**src/rtl/if_stage_2way.sv**
```systemverilog
// Two-wide fetch stage: aligned 64-bit I-cache read, per-slot bundle, HALT park.
// Optional static BR/BSR predecode is enabled by defining IF_PREDECODE_EN.
module if_stage_2way #(
  parameter logic [63:0] RESET_PC  = 64'h0,
  parameter logic [31:0] HALT_INST = 32'h0000_0555
) (
  input  logic             clock,
  input  logic             reset,
  input  logic             en,
  input  logic             fetch_en,
  input  logic             rollback_en,
  input  logic [63:0]      rollback_PC,
  input  logic [63:0]      Icache_data_in,
  input  logic             Icache_valid_in,
  output logic [63:0]      Icache_PC_out,
  output logic [1:0][63:0] if_PC_out,
  output logic [1:0][63:0] if_NPC_out,
  output logic [1:0][31:0] if_IR_out,
  output logic [1:0][63:0] if_target_out,
  output logic [1:0]       if_valid_inst_out,
  output logic             halted
);

  typedef enum logic {FETCH, HALTED} state_t;

  state_t      state, state_nx;
  logic [63:0] pc, pc_nx;
  logic [1:0]  base_v;
  logic        kill_s1;
  logic        accept;
  logic        halt_hit;
  logic        unused_pc;

  assign unused_pc = ^pc[1:0];
  assign halted    = (state == HALTED);

  always_comb begin
    Icache_PC_out = {pc[63:3], 3'b000};
    if_PC_out[0]  = Icache_PC_out;
    if_PC_out[1]  = Icache_PC_out + 64'd4;
    if_IR_out[0]  = Icache_data_in[31:0];
    if_IR_out[1]  = Icache_data_in[63:32];
    for (int i = 0; i < 2; i++) begin
      if_NPC_out[i] = if_PC_out[i] + 64'd4;
    end
  end

  always_comb begin
    base_v = 2'b00;
    if (!halted && !rollback_en && Icache_valid_in) begin
      base_v = pc[2] ? 2'b10 : 2'b11;
    end
  end

`ifdef IF_PREDECODE_EN
  logic [1:0] taken;
  logic [5:0] opc [2];

  always_comb begin
    for (int i = 0; i < 2; i++) begin
      opc[i]   = if_IR_out[i][31:26];
      taken[i] = base_v[i] && (opc[i] == 6'h30 || opc[i] == 6'h34);
      if_target_out[i] = if_NPC_out[i];
      if (taken[i]) begin
        if_target_out[i] = if_NPC_out[i]
          + {{41{if_IR_out[i][20]}}, if_IR_out[i][20:0], 2'b00};
      end
    end
  end

  assign kill_s1 = base_v[0]
    && (if_IR_out[0] == HALT_INST || taken[0]);
`else
  assign if_target_out = if_NPC_out;
  assign kill_s1 = base_v[0] && (if_IR_out[0] == HALT_INST);
`endif

  always_comb begin
    if_valid_inst_out = base_v;
    if (kill_s1) if_valid_inst_out[1] = 1'b0;
  end

  assign accept = en && fetch_en && !rollback_en
    && (if_valid_inst_out != 2'b00);

  assign halt_hit =
    (if_valid_inst_out[0] && if_IR_out[0] == HALT_INST) ||
    (if_valid_inst_out[1] && if_IR_out[1] == HALT_INST);

  always_ff @(posedge clock) begin
    if (reset) begin
      pc    <= RESET_PC;
      state <= FETCH;
    end else begin
      pc    <= pc_nx;
      state <= state_nx;
    end
  end

  always_comb begin
    pc_nx    = pc;
    state_nx = state;
    unique case (1'b1)
      (en && rollback_en): begin
        pc_nx    = rollback_PC;
        state_nx = FETCH;
      end
      accept: begin
        pc_nx = if_valid_inst_out[1] ? if_target_out[1]
                                     : if_target_out[0];
        if (halt_hit) state_nx = HALTED;
      end
      default: ;
    endcase
  end

endmodule

```
**config.mk**
```make
export PLATFORM = asap7
export DESIGN_NAME = if_stage_2way
export DESIGN_NICKNAME = d
export VERILOG_FILES = /design/src/rtl/if_stage_2way.sv
export SDC_FILE = /design/constraint.sdc
export NUM_CORES = 1
export LEC_CHECK = 0
export BUFFER_PORTS_ARGS = -buffer_cell BUFx2_ASAP7_75t_R
export CORE_AREA = 1.2 1.2 20.8 21
export CORNER = BC
export DETAILED_ROUTE_END_ITERATION = 12
export DIE_AREA = 0 0 22 22.2
export GPL_TIMING_DRIVEN = 0
export SYNTH_ARGS = -nofsm -noshare
export SYNTH_HDL_FRONTEND = slang
export SYNTH_SLANG_ARGS = --single-unit
export TNS_END_PERCENT = 5
```
**constraint.sdc**
```tcl
# times in ps, capacitances in fF
create_clock -name clock -period 240 [get_ports clock]
set_input_delay 24 -clock clock [delete_from_list [all_inputs] [get_ports clock]]
set_output_delay 24 -clock clock [all_outputs]
set_load 1 [all_outputs]
```
# [Word level (Yosys, flattened, before mapping)]
# Index checks and enable logic that the tools add are counted.
[totals] register_bits=65 input_bits=134 output_inout_bits=515
[classes] add_sub_neg=2 n_eq_ne=3 muxes=7 n_reduce_logical=14
[ops] operator="$add A64 B3 Y64 const B" n=2
[ops] operator="$pmux W64 S2" n=1
[ops] operator="$eq A32 B11 Y1 const B" n=2
[ops] operator="$mux W64" n=1
[ops] operator="$logic_and A1 B1 Y1" n=8
[ops] operator="$reduce_bool A2 Y1" n=2
[ops] operator="$mux W1" n=3
[ops] operator="$logic_not A1 Y1" n=2
[ops] operator="$mux W2" n=1
[ops] operator="$ne A2 B1 Y1 const B" n=1
[ops] operator="$pmux W1 S2" n=1
[ops] operator="$reduce_and A2 Y1" n=1
[ops] operator="$logic_or A1 B1 Y1" n=1

# [Longest topological paths before layout]
# Gate-level depths: netlist of run 1.
[depth] ltp_word=10 mapped_depth=9 depth_no_buf=6

# [Worst setup path after synthesis of run 1]
# Ideal clock, no wire load.
[synth_path] path_kind="flip-flop to output port" startpoint="register pc[3]" endpoint="output port if_target_out[123] (netlist bit)" arrival_ps=247.3 required_time_ps=216.0 setup_slack_ps=-31.3 stages_incl_launch_ff=10 n_path_buf=4 path_cell_list="DFFHQNx1 > OR5x1 > BUFx3 > OR4x1 > BUFx6f > OR4x1 > BUFx6f > NOR3x1 > XNOR2x2 > BUFx2"
[synth_lines] element="start: declaration" line="27" source="logic [63:0] pc, pc_nx;"
[synth_lines] element="start signal: assignment" line="95" source="pc <= pc_nx;"
[synth_lines] element="end: declaration" line="19" source="output logic [1:0][63:0] if_target_out,"

==> metrics.yaml, run 1 <==
ys_types: 34
synth_area_leaders: "BUFx2 33%, DFFHQNx1 17%, OR4x1 5.2%"
drive_gt1_share_pct: 77.9
ys_seq_area_share_pct: 16.8
slowest_stage: "DFFHQNx2"
clockBufferDepth: 2
status: "finished, violations left"
drt_iter0_markers: 128
async_flop_share_pct: 0
fin_ws_ps: -92.7
antenna_left: 0
cts_tree: "built"
start_util_pct: 28.9
clk_latency_ps: 49
htreeDepth: 3
finalSetupTns_ps: -6546
wl_per_cell_um: 2.64
maxCapViolations: 0
antennaDiodeCount: 0
n_fill_cell: 2096
tightest_slew_ps: 107
yosys.area.top_type_share_pct: 32.6
p_per_area_nw_per_um2: 10400
fin_util_pct: 45.2
firstDrtPassIters: 4
hold_start: "rollback_PC[2]"
clock_skew_ps: 3.61
io_buffers: 623
crit_family: "simple AND/OR/NAND/NOR gates"
reg2regPathDepth: 10
criticalPathCategory: "flop to output pin"
coreArea_um2: 380
worstPathRequired_ps: 216
hold_viol_final: 0
clockPowerShare_pct: 28.9
max_stage_delay_ps: 44
pre_cts_slack_ps: -61.9
r2r_slack_ps: -35
drc: 0
yosysMostFrequentCell: "BUFx2"
final_nets: 1937
grt_pass1_vias: 11500
finalSetupViolCount: 133
irDropWorstVdd_mv: 5.05
r2r-end: "pc[37]"
totalWireLength_um: 5150
syn_inst: 1097
path_clk_slew_ps: 19
p_seq_share_pct: 25.8
clock.fmax_ghz: 3.01
cts.sinks: 63
die_area_um2: 488
core.rowCount: 72
cts_root_buffer: "BUFx4"
rsz0062_at_grt: "yes"
die_height_um: 22.2
hold_depth: 3
min_path_type: "input port to flop"
grt_use_total_pct: 12.0
syn_to_final_growth_pct: 56.5
syn_avg_cell_area_um2: 0.100
cts_buffers: 9
switchingPower_uw: 534
r2r_start: "pc[20]"
grt_pass1_wl_um: 7050
hold_end: "pc[2]"
die_x_um: 22
finalCritPeriodShare_pct: 139
power.total_uw: 1790
crit_chain: "BUFx3, OR4x1, OR5x1, OR4x1, BUFx6f, NOR3x2, XNOR2x2, BUFx3, BUFx3"
p_int_uw: 1260
ys.flop_type: "DFFHQNx1"
worst-path-buf-inv: 4
p_comb_share_pct: 45.3
switching_share_pct: 29.8
yosysTopAreaCell: "BUFx2"
yosysWarnings: 1
io-pin-count: 649
leakagePower_uw: 0.120
ys_seq_elements: 63
cp_max_fo: 5
viasPerCell: 6.32
cp.arrival_ps: 309
num_vias: 12300
fin_area_um2: 172
finalCriticalPeriod_ps: 333
synthTopCellsByCount: "491 x BUFx2, 83 x INVx1, 63 x DFFHQNx1"
routabilityCongestion: 0.599
cp_common_cell: "BUFx3"
place_area_um2: 160
worstSetupStartpointType: "flop"
synth_area_um2: 110
dp.final_hpwl_um: 4310
overflow: 0
maxSlewViolCount: 0
max_slew_margin_pct: 66.5
grt_max_degree: 12
violations: "negative setup slack"
critPathCaptureType: "output pin"
## metrics by stage
| step | std cells | hold WS, ps |
|---|---|---|
| after floorplan | 1116 | 27.7 |
| after global placement | 1883 | 41.3 |
| after detailed placement | 1883 | 41.2 |
| after CTS | 1949 | 0.286 |
| after global routing | 1952 | 0.229 |
| final | 1952 | 2.30 |
## kinds of logic after synthesis
group / count (synthesis) / synth area share [%]
buffers and inverters: 579 / 36.5
other: 2 / 0.0798
DFF: 63 / 16.8
and+or+nand+nor: 252 / 22.1
xor gates and xnor gates: 25 / 3.66
AOI/OAI and AO/OA: 176 / 20.9
## cell type report
class	count	area [um2]	area share [%]
sequential	63	18.5	10.8
tap	144	4.20	2.45
inverter	83	3.66	2.13
timing repair buffer	677	51.6	30.1
buffer	495	37.4	21.8
tie	21	0.919	0.535
clock buffer	16	3.00	1.75
multi-input combinational	453	52.3	30.5
## worst max path at each step
stage / slack [ps] / startpoint / end / cells past startpoint
3_3_place_gp: -63 / pc[4] / if_target_out[123] / 10
5_1_grt: -100 / pc[20] / if_target_out[118] / 9
3_5_place_dp: -62 / pc[4] / if_target_out[123] / 10
6_report: -93 / pc[20] / if_target_out[123] / 9
4_1_cts: -93 / pc[3] / if_target_out[117] / 10
2_1_floorplan: -25 / pc[4] / if_target_out[123] / 9
## layout by cell type, fill, tap and decap left out, types with 6 or more instances in the layout
cell type  instances
AND2x2            24
AND3x1            33
AO21x1            12
AO32x1             7
AOI21x1           23
AOI22x1           10
BUFx2           1041
BUFx3            107
BUFx4              9
BUFx6f            21
DFFHQNx1          51
DFFHQNx2          12
INVx1             82
NAND2x1           18
NOR2x1            10
NOR2x2             6
OA211x2           38
OA21x2            40
OA31x2            23
OAI21x1           10
OR2x2             33
OR3x1             29
OR3x2              6
OR4x1             56
OR5x1             19
TIELOx1           18
XNOR2x2           24
## state kept, by name (all words and copies together) (netlist names)
name / flops
pc: 62
halted: 1
## power groups by stage
stage	combinational [uW]	clock (uW)	sequential, uW
after global placement	769	0	479
after CTS	808	518	462
final	811	517	463
after floorplan	434	0	473
after global routing	848	528	464
after detailed placement	772	0	479
## layer usage
layer  up-vias  GRT usage, %  routed length, um
M7           -             0                  0
M6           0             0                  0
M5           0          5.45                445
M4         356          6.77                686
M3        1075          24.0               2310
M2        6276          22.7               1710
M1        4635             -                  -
## what timing repair did
item / CTS / global route
endpoints found under the setup margin: 162 / 156
cloned: 1 / 0
hold endpoints to repair: 15 / 1
hold buffers: 17 / 1
pin swaps: 36 / 22
resized for setup: 105 / 53
setup buffers: 32 / 3
## worst register-to-register path: stages, from the launching register on
cell and delay (ps):
DFFHQNx2 44, BUFx3 16, OR4x1 32, OR5x1 40
OR4x1 40, BUFx6f 22, BUFx6f 15, XNOR2x2 23
BUFx3 14, NAND2x1 7, AOI221x1 11
(Power assumes the default switching activity.)
==> run 2: changes to the inputs <==
--- a/config.mk
+++ b/config.mk
@@ -6,11 +6,14 @@
 export NUM_CORES = 1
 export LEC_CHECK = 0
 export BUFFER_PORTS_ARGS = -buffer_cell BUFx2_ASAP7_75t_R
-export CORE_AREA = 1.2 1.2 20.8 21
+export CELL_PAD_IN_SITES_DETAIL_PLACEMENT = 0
+export CELL_PAD_IN_SITES_GLOBAL_PLACEMENT = 1
+export CORE_MARGIN = 1.2
+export CORE_UTILIZATION = 26
 export CORNER = BC
 export DETAILED_ROUTE_END_ITERATION = 12
-export DIE_AREA = 0 0 22 22.2
 export GPL_TIMING_DRIVEN = 0
+export PLACE_DENSITY_LB_ADDON = 0.1
 export SYNTH_ARGS = -nofsm -noshare
 export SYNTH_HDL_FRONTEND = slang
 export SYNTH_SLANG_ARGS = --single-unit
==> run 2 against run 1 <==
Compared with the run above: combinational power is essentially flat; total power shrank 3.8%; die area grew 7.7%; the flow still finishes with violations (negative setup slack); largest power group unchanged.
==> metrics.yaml, run 2 (synthesis results as in run 1) <==
tightest_slew_ps: 115  # +7.96 ps
clockBufferDepth: 2  # unchanged
rsz0062_at_grt: "yes"
finalSetupViolCount: 128  # -3.8%
finalCritPeriodShare_pct: 139  # about the same
clock_skew_ps: 3.94  # +0.329 ps
p_comb_share_pct: 47.0  # +1.7 points
wl_m2_um: 1880  # +10%
largest_register_ff_count: 62  # unchanged
route.m3.wl_um: 2270  # -2.0%
maxUsedRoutingLayer: "M6"
wl_per_cell_um: 2.64  # +0.20%
path_clk_slew_ps: 21  # about the same
critPathCaptureType: "output pin"
placedCellCount: 1889  # +0.32%
cts_root_buffer: "BUFx4"
cp.arrival_ps: 308  # about the same
cp_max_fo: 8  # +3
p_per_area_nw_per_um2: 10100  # -3.6%
irDropWorstVdd_mv: 3.68  # -27%
p_int_uw: 1180  # -6.2%
drc: 0  # unchanged
place_area_um2: 160  # +0.11%
status: "finished, violations left"
worstPathRequired_ps: 216  # about the same
switching_share_pct: 31.6  # +1.8 points
finalCriticalPeriod_ps: 332  # -0.173 ps
num_vias: 12200  # -1.2%
p_seq_share_pct: 26.7  # +0.9 points
final_nets: 1946  # +0.46%
leakagePower_uw: 0.118  # -1.2%
overflow: 0  # unchanged
dp.final_hpwl_um: 4390  # +1.8%
clockPowerShare_pct: 26.2  # -2.7 points
fin_util_pct: 41.3  # -3.8 points
cts_buffers: 9  # unchanged
die_height_um: 22.9  # +3.3%
fin_area_um2: 171  # -0.20%
grt_pass1_vias: 11400  # -0.72%
criticalPathCategory: "flop to output pin"
io_buffers: 623  # unchanged
hold_viol_final: 0  # unchanged
cts_tree: "built"
drive_gt1_share_pct: 78.3  # +0.38 points
io-pin-count: 649  # unchanged
violations: "negative setup slack"
layoutNonFillerInstCount: 1967  # +0.77%
regMostFlops: "pc"
grt_use_total_pct: 11.3  # -0.68 points
routabilityCongestion: 0.576  # -3.8%
cts.sinks: 63  # unchanged
worstSetupStartpointType: "flop"
mostFrequentLayoutCells: "1,056 x BUFx2, 107 x BUFx3, 82 x INVx1"
grt_max_degree: 13  # +1
start_util_pct: 26.5  # -2.4 points
dr_wl_m4_um: 673  # -1.9%
firstDrtPassIters: 3  # -1
antennaDiodeCount: 0  # unchanged
syn_to_final_growth_pct: 56.2
fin_ws_ps: -92.5  # +0.173 ps
switchingPower_uw: 545  # +2.0%
die_x_um: 22.9  # +4.3%
max_slew_margin_pct: 64.0  # -2.5 points
maxCapViolations: 0  # unchanged
final_common_cell: "BUFx2"
htreeDepth: 3  # unchanged
viasPerCell: 6.20  # -1.9%
antenna_left: 0  # unchanged
grt_pass1_wl_um: 7270  # +3.1%
maxSlewViolCount: 0  # unchanged
core.rowCount: 75  # +4.2%
min_path_type: "input port to flop"
drt_iter0_markers: 146  # +14%
clk_latency_ps: 50  # about the same
clock.fmax_ghz: 3.01  # about the same
coreArea_um2: 414  # +9.1%
die_area_um2: 526  # +7.7%
totalWireLength_um: 5200  # +0.97%
==> run 2: changes by cell type in the layout (fill, tap and decap cells not counted), moves of 2 or more <==
cell | previous run | this run
BUFx2 | 1041 | 1056
DFFHQNx1 | 51 | 46
DFFHQNx2 | 12 | 17
BUFx6f | 21 | 17
BUFx12f | 2 | 0
==> run 2: cell type report <==
cell class | instances | area, um2
inverters | 83 | 3.66
clock inverters | 3 | 0.292
clock buffers | 13 | 2.26
multi-input cells | 453 | 52.3
plain buffers | 495 | 37.2
fillers | 2459 | 243
repair buffers | 686 | 51.7
tie cells | 21 | 0.919
well taps | 150 | 4.37
flip-flops and latches | 63 | 18.6
==> run 2: through the flow <==
stage               hold slack, ps  setup TNS (ps)  setup WS, ps  power (uW)
finish                        2.61           -6263         -92.5        1720
global route                 0.366           -7210          -101        1780
CTS                          0.142           -6555         -98.5        1720
detailed placement            41.6           -4582         -68.9        1250
global placement              41.2           -4635         -69.0        1250
floorplan                     27.7            -665         -25.1         906
==> run 2: timing repair <==
item	4_1_cts	5_1_grt
pin swaps	28	30
setup endpoints to repair	161	162
setup buffers	31	9
resized for setup	91	48
hold endpoints to repair	18	2
hold buffers	21	2
gates cloned	0	0
==> run 2: power groups by stage <==
| stage | clock [uW] | sequential (uW) | combinational [uW] |
|---|---|---|---|
| after floorplan | 0 | 473 | 434 |
| after global placement | 0 | 480 | 775 |
| after detailed placement | 0 | 480 | 773 |
| after CTS | 453 | 461 | 810 |
| after global routing | 463 | 463 | 852 |
| final | 452 | 461 | 811 |
==> run 2: worst paths after layout <==
kind	start	end	slack, ps	cells past startpoint
setup / recovery	pc[20]	if_target_out[123]	-92	9
hold / removal	rollback_PC[37]	pc[37]	3	4
setup reg to reg	pc[20]	pc[37]	-35	10
hold reg to reg	pc[26]	pc[26]	49	1
==> run 2: critical path: stages, from the launching register on <==
cell	delay, ps
DFFHQNx2	45
BUFx3	16
OR4x1	31
OR5x1	40
OR4x1	37
BUFx6f	21
NOR3x2	12
XNOR2x2	28
BUFx3	13
BUFx3	12
==> run 2: per-layer routing <==
layer | up-vias | global-route usage [%]
M2 | 6238 | 22.3
M6 | 0 | 0.164
M4 | 341 | 6.93
M3 | 959 | 21.5
M1 | 4654 | -
M7 | - | 0
M5 | 8 | 4.97
==> run 3: changes to the inputs <==
--- a/config.mk
+++ b/config.mk
@@ -6,10 +6,10 @@
 export NUM_CORES = 1
 export LEC_CHECK = 0
 export BUFFER_PORTS_ARGS = -buffer_cell BUFx2_ASAP7_75t_R
-export CELL_PAD_IN_SITES_DETAIL_PLACEMENT = 0
-export CELL_PAD_IN_SITES_GLOBAL_PLACEMENT = 1
+export CELL_PAD_IN_SITES_DETAIL_PLACEMENT = 1
+export CELL_PAD_IN_SITES_GLOBAL_PLACEMENT = 2
 export CORE_MARGIN = 1.2
-export CORE_UTILIZATION = 26
+export CORE_UTILIZATION = 20
 export CORNER = BC
 export DETAILED_ROUTE_END_ITERATION = 12
 export GPL_TIMING_DRIVEN = 0
==> run 3 against run 2 <==
Compared with the run above: the run still ends with negative setup slack unresolved; sequential power grew 2%; clock power shrank 16%; final cell count fell by 0.36%; fmax is 0.96% higher; die area grew 27%; flip-flop and latch count unchanged; combinational power is 1% lower; hold slack better by 0.26 ps; critical endpoint unchanged; final area down 1.3%; register-to-register slack barely moved; largest cell class unchanged.
==> metrics.yaml, run 3 (synthesis results as in run 1) <==
status: "finished, violations left"
violations: "negative setup slack"
power.total_uw: 1650  # -4.4%
timing.critical_path.from: "pc[30]"
cts_buffers: 9  # unchanged
timing.hold.ws_ps: 2.87  # +0.258 ps
grt_max_degree: 13  # unchanged
register_area_um2: 18.6  # unchanged
final_common_cell: "BUFx2"
crit_cells: 8  # -1
totalWireLength_um: 5710  # +9.8%
crit_chain: "OR4x1, OR5x1, OR4x2, BUFx6f, NOR3x2, XNOR2x2, BUFx3, BUFx3"
p_per_area_nw_per_um2: 9750  # -3.1%
tightest_slew_ps: 118  # +2.59 ps
drt_iter0_markers: 105  # -28%
antennaDiodeCount: 0  # unchanged
path_clk_slew_ps: 12  # -8 ps
worstPathRequired_ps: 216  # about the same
r2r_slack_ps: -36  # about the same
min_path_type: "input port to flop"
cp_common_cell: "BUFx3"
coreArea_um2: 542  # +31%
cp_max_fo: 8  # unchanged
r2r_start: "pc[4]"
antenna_left: 0  # unchanged
crit_family: "simple AND/OR/NAND/NOR gates"
worst-path-buf-inv: 3  # -1
dr_wl_m4_um: 718  # +6.7%
pre_cts_slack_ps: -72.0  # -3.11 ps
maxCapViolations: 0  # unchanged
fin_ws_ps: -89.3  # +3.15 ps
drive_gt1_share_pct: 77.8  # -0.46 points
viasPerCell: 6.25  # +0.71%
route.m3.wl_um: 2410  # +6.3%
maxSlewViolCount: 0  # unchanged
num_vias: 12200  # +0.35%
leakagePower_uw: 0.115  # -3.0%
dp.final_hpwl_um: 4920  # +12%
grt_pass1_wl_um: 7880  # +8.5%
finalSetupViolCount: 131  # +2.3%
n_fill_cell: 3568  # +45%
r2r-end: "pc[37]"
finalCriticalPeriod_ps: 329  # -3.15 ps
mostFrequentLayoutCells: "1,059 x BUFx2, 82 x INVx1, 74 x BUFx3"
die_x_um: 25.8  # +13%
wl_m2_um: 2120  # +13%
finalCritPeriodShare_pct: 137  # -1.3 points
clk_latency_ps: 43  # -6 ps
clockBufferDepth: 2  # unchanged
grt_use_total_pct: 9.91  # -1.4 points
firstDrtPassIters: 4  # +1
io_buffers: 623  # unchanged
clock_skew_ps: 3.18  # -0.751 ps
worstSetupStartpointType: "flop"
regMostFlops: "pc"
cp.arrival_ps: 305  # -3 ps
core.rowCount: 86  # +15%
syn_to_final_growth_pct: 54.1
hold_viol_final: 0  # unchanged
cts.sinks: 63  # unchanged
drc: 0  # unchanged
overflow: 0  # unchanged
reg2regPathDepth: 10  # unchanged
die_area_um2: 666  # +27%
placedCellCount: 1911  # +1.2%
die_height_um: 25.8  # +13%
cts_root_buffer: "BUFx8"
htreeDepth: 3  # unchanged
final_nets: 1917  # -1.5%
io-pin-count: 649  # unchanged
slowest_stage: "DFFHQNx1"
max_slew_margin_pct: 63.2  # -0.81 points
criticalPathCategory: "flop to output pin"
multi_input_area_um2: 52.2  # -0.14%
rsz0062_at_grt: "yes"
largest_register_ff_count: 62  # unchanged
irDropWorstVdd_mv: 2.60  # -29%
max_stage_delay_ps: 52  # +8 ps
start_util_pct: 20.2  # -6.2 points
routabilityCongestion: 0.575  # -0.14%
grt_pass1_vias: 11900  # +4.1%
cp-endpoint: "if_target_out[123]"
layoutNonFillerInstCount: 1960  # -0.36%
wl_per_cell_um: 2.91  # +10%
clock.fmax_ghz: 3.04  # +0.96%
cts_tree: "built"
critPathCaptureType: "output pin"
[run 3: repair_timing]
item / 4_1_cts / 5_1_grt
resized for setup: 81 / 37
endpoints found under the setup margin: 162 / 152
endpoints found under the hold margin: 9 / 0
setup buffers: 23 / 2
pin swaps: 27 / 16
hold buffers: 9 / 0
[run 3: worst min-delay path by stage]
| stage | startpoint | end | slack (ps) | cells after the start |
|---|---|---|---|---|
| 6_report | rollback_PC[27] | pc[27] | 3 | 3 |
| 4_1_cts | rollback_PC[27] | pc[27] | 0.1 | 3 |
| 3_3_place_gp | rollback_PC[18] | pc[18] | 41 | 3 |
| 2_1_floorplan | rollback_PC[11] | pc[11] | 28 | 2 |
| 5_1_grt | rollback_PC[27] | pc[27] | 1 | 3 |
| 3_5_place_dp | rollback_PC[18] | pc[18] | 42 | 3 |
[run 3: tightest hold or removal path: cells and delay by family]
kind / cells / cell delay (ps)
compound gates: 2 / 19
buf+inv: 1 / 11
[run 3: cell type report]
type                       count  area share, %
tie                           21          0.543
multi-input combinational    453           30.9
clock buffer                   9          0.932
clock inverter                 7          0.345
tap                          172           2.97
inverter                      83           2.16
buffer                       495           21.9
timing repair buffer         657           29.2
sequential                    63           11.0
[run 3: power breakdown]
group | internal (uW) | switching (uW) | leakage (uW)
Sequential | 432 | 36.0 | 0.0109
Combinational | 475 | 325 | 0.102
Clock | 187 | 193 | 0.00179
Total | 1090 | 554 | 0.115
[run 3: metrics by stage]
step                utilization (%)  setup TNS (ps)  instance area (um2)
CTS                            31.0           -6027                  168
detailed placement             29.7           -4808                  161
finish                         31.2           -5956                  169
floorplan                         -            -665                  111
global route                   31.2           -7207                  169
global placement               29.7           -4768                  161
[run 3: metal layers]
layer	vias up	share of wire, %	track usage [%]
M1	4596	-	-
M2	6305	37	19.6
M3	954	42	18.3
M4	386	13	6.24
M5	2	8.2	4.84
M6	0	0	0
M7	-	0	0
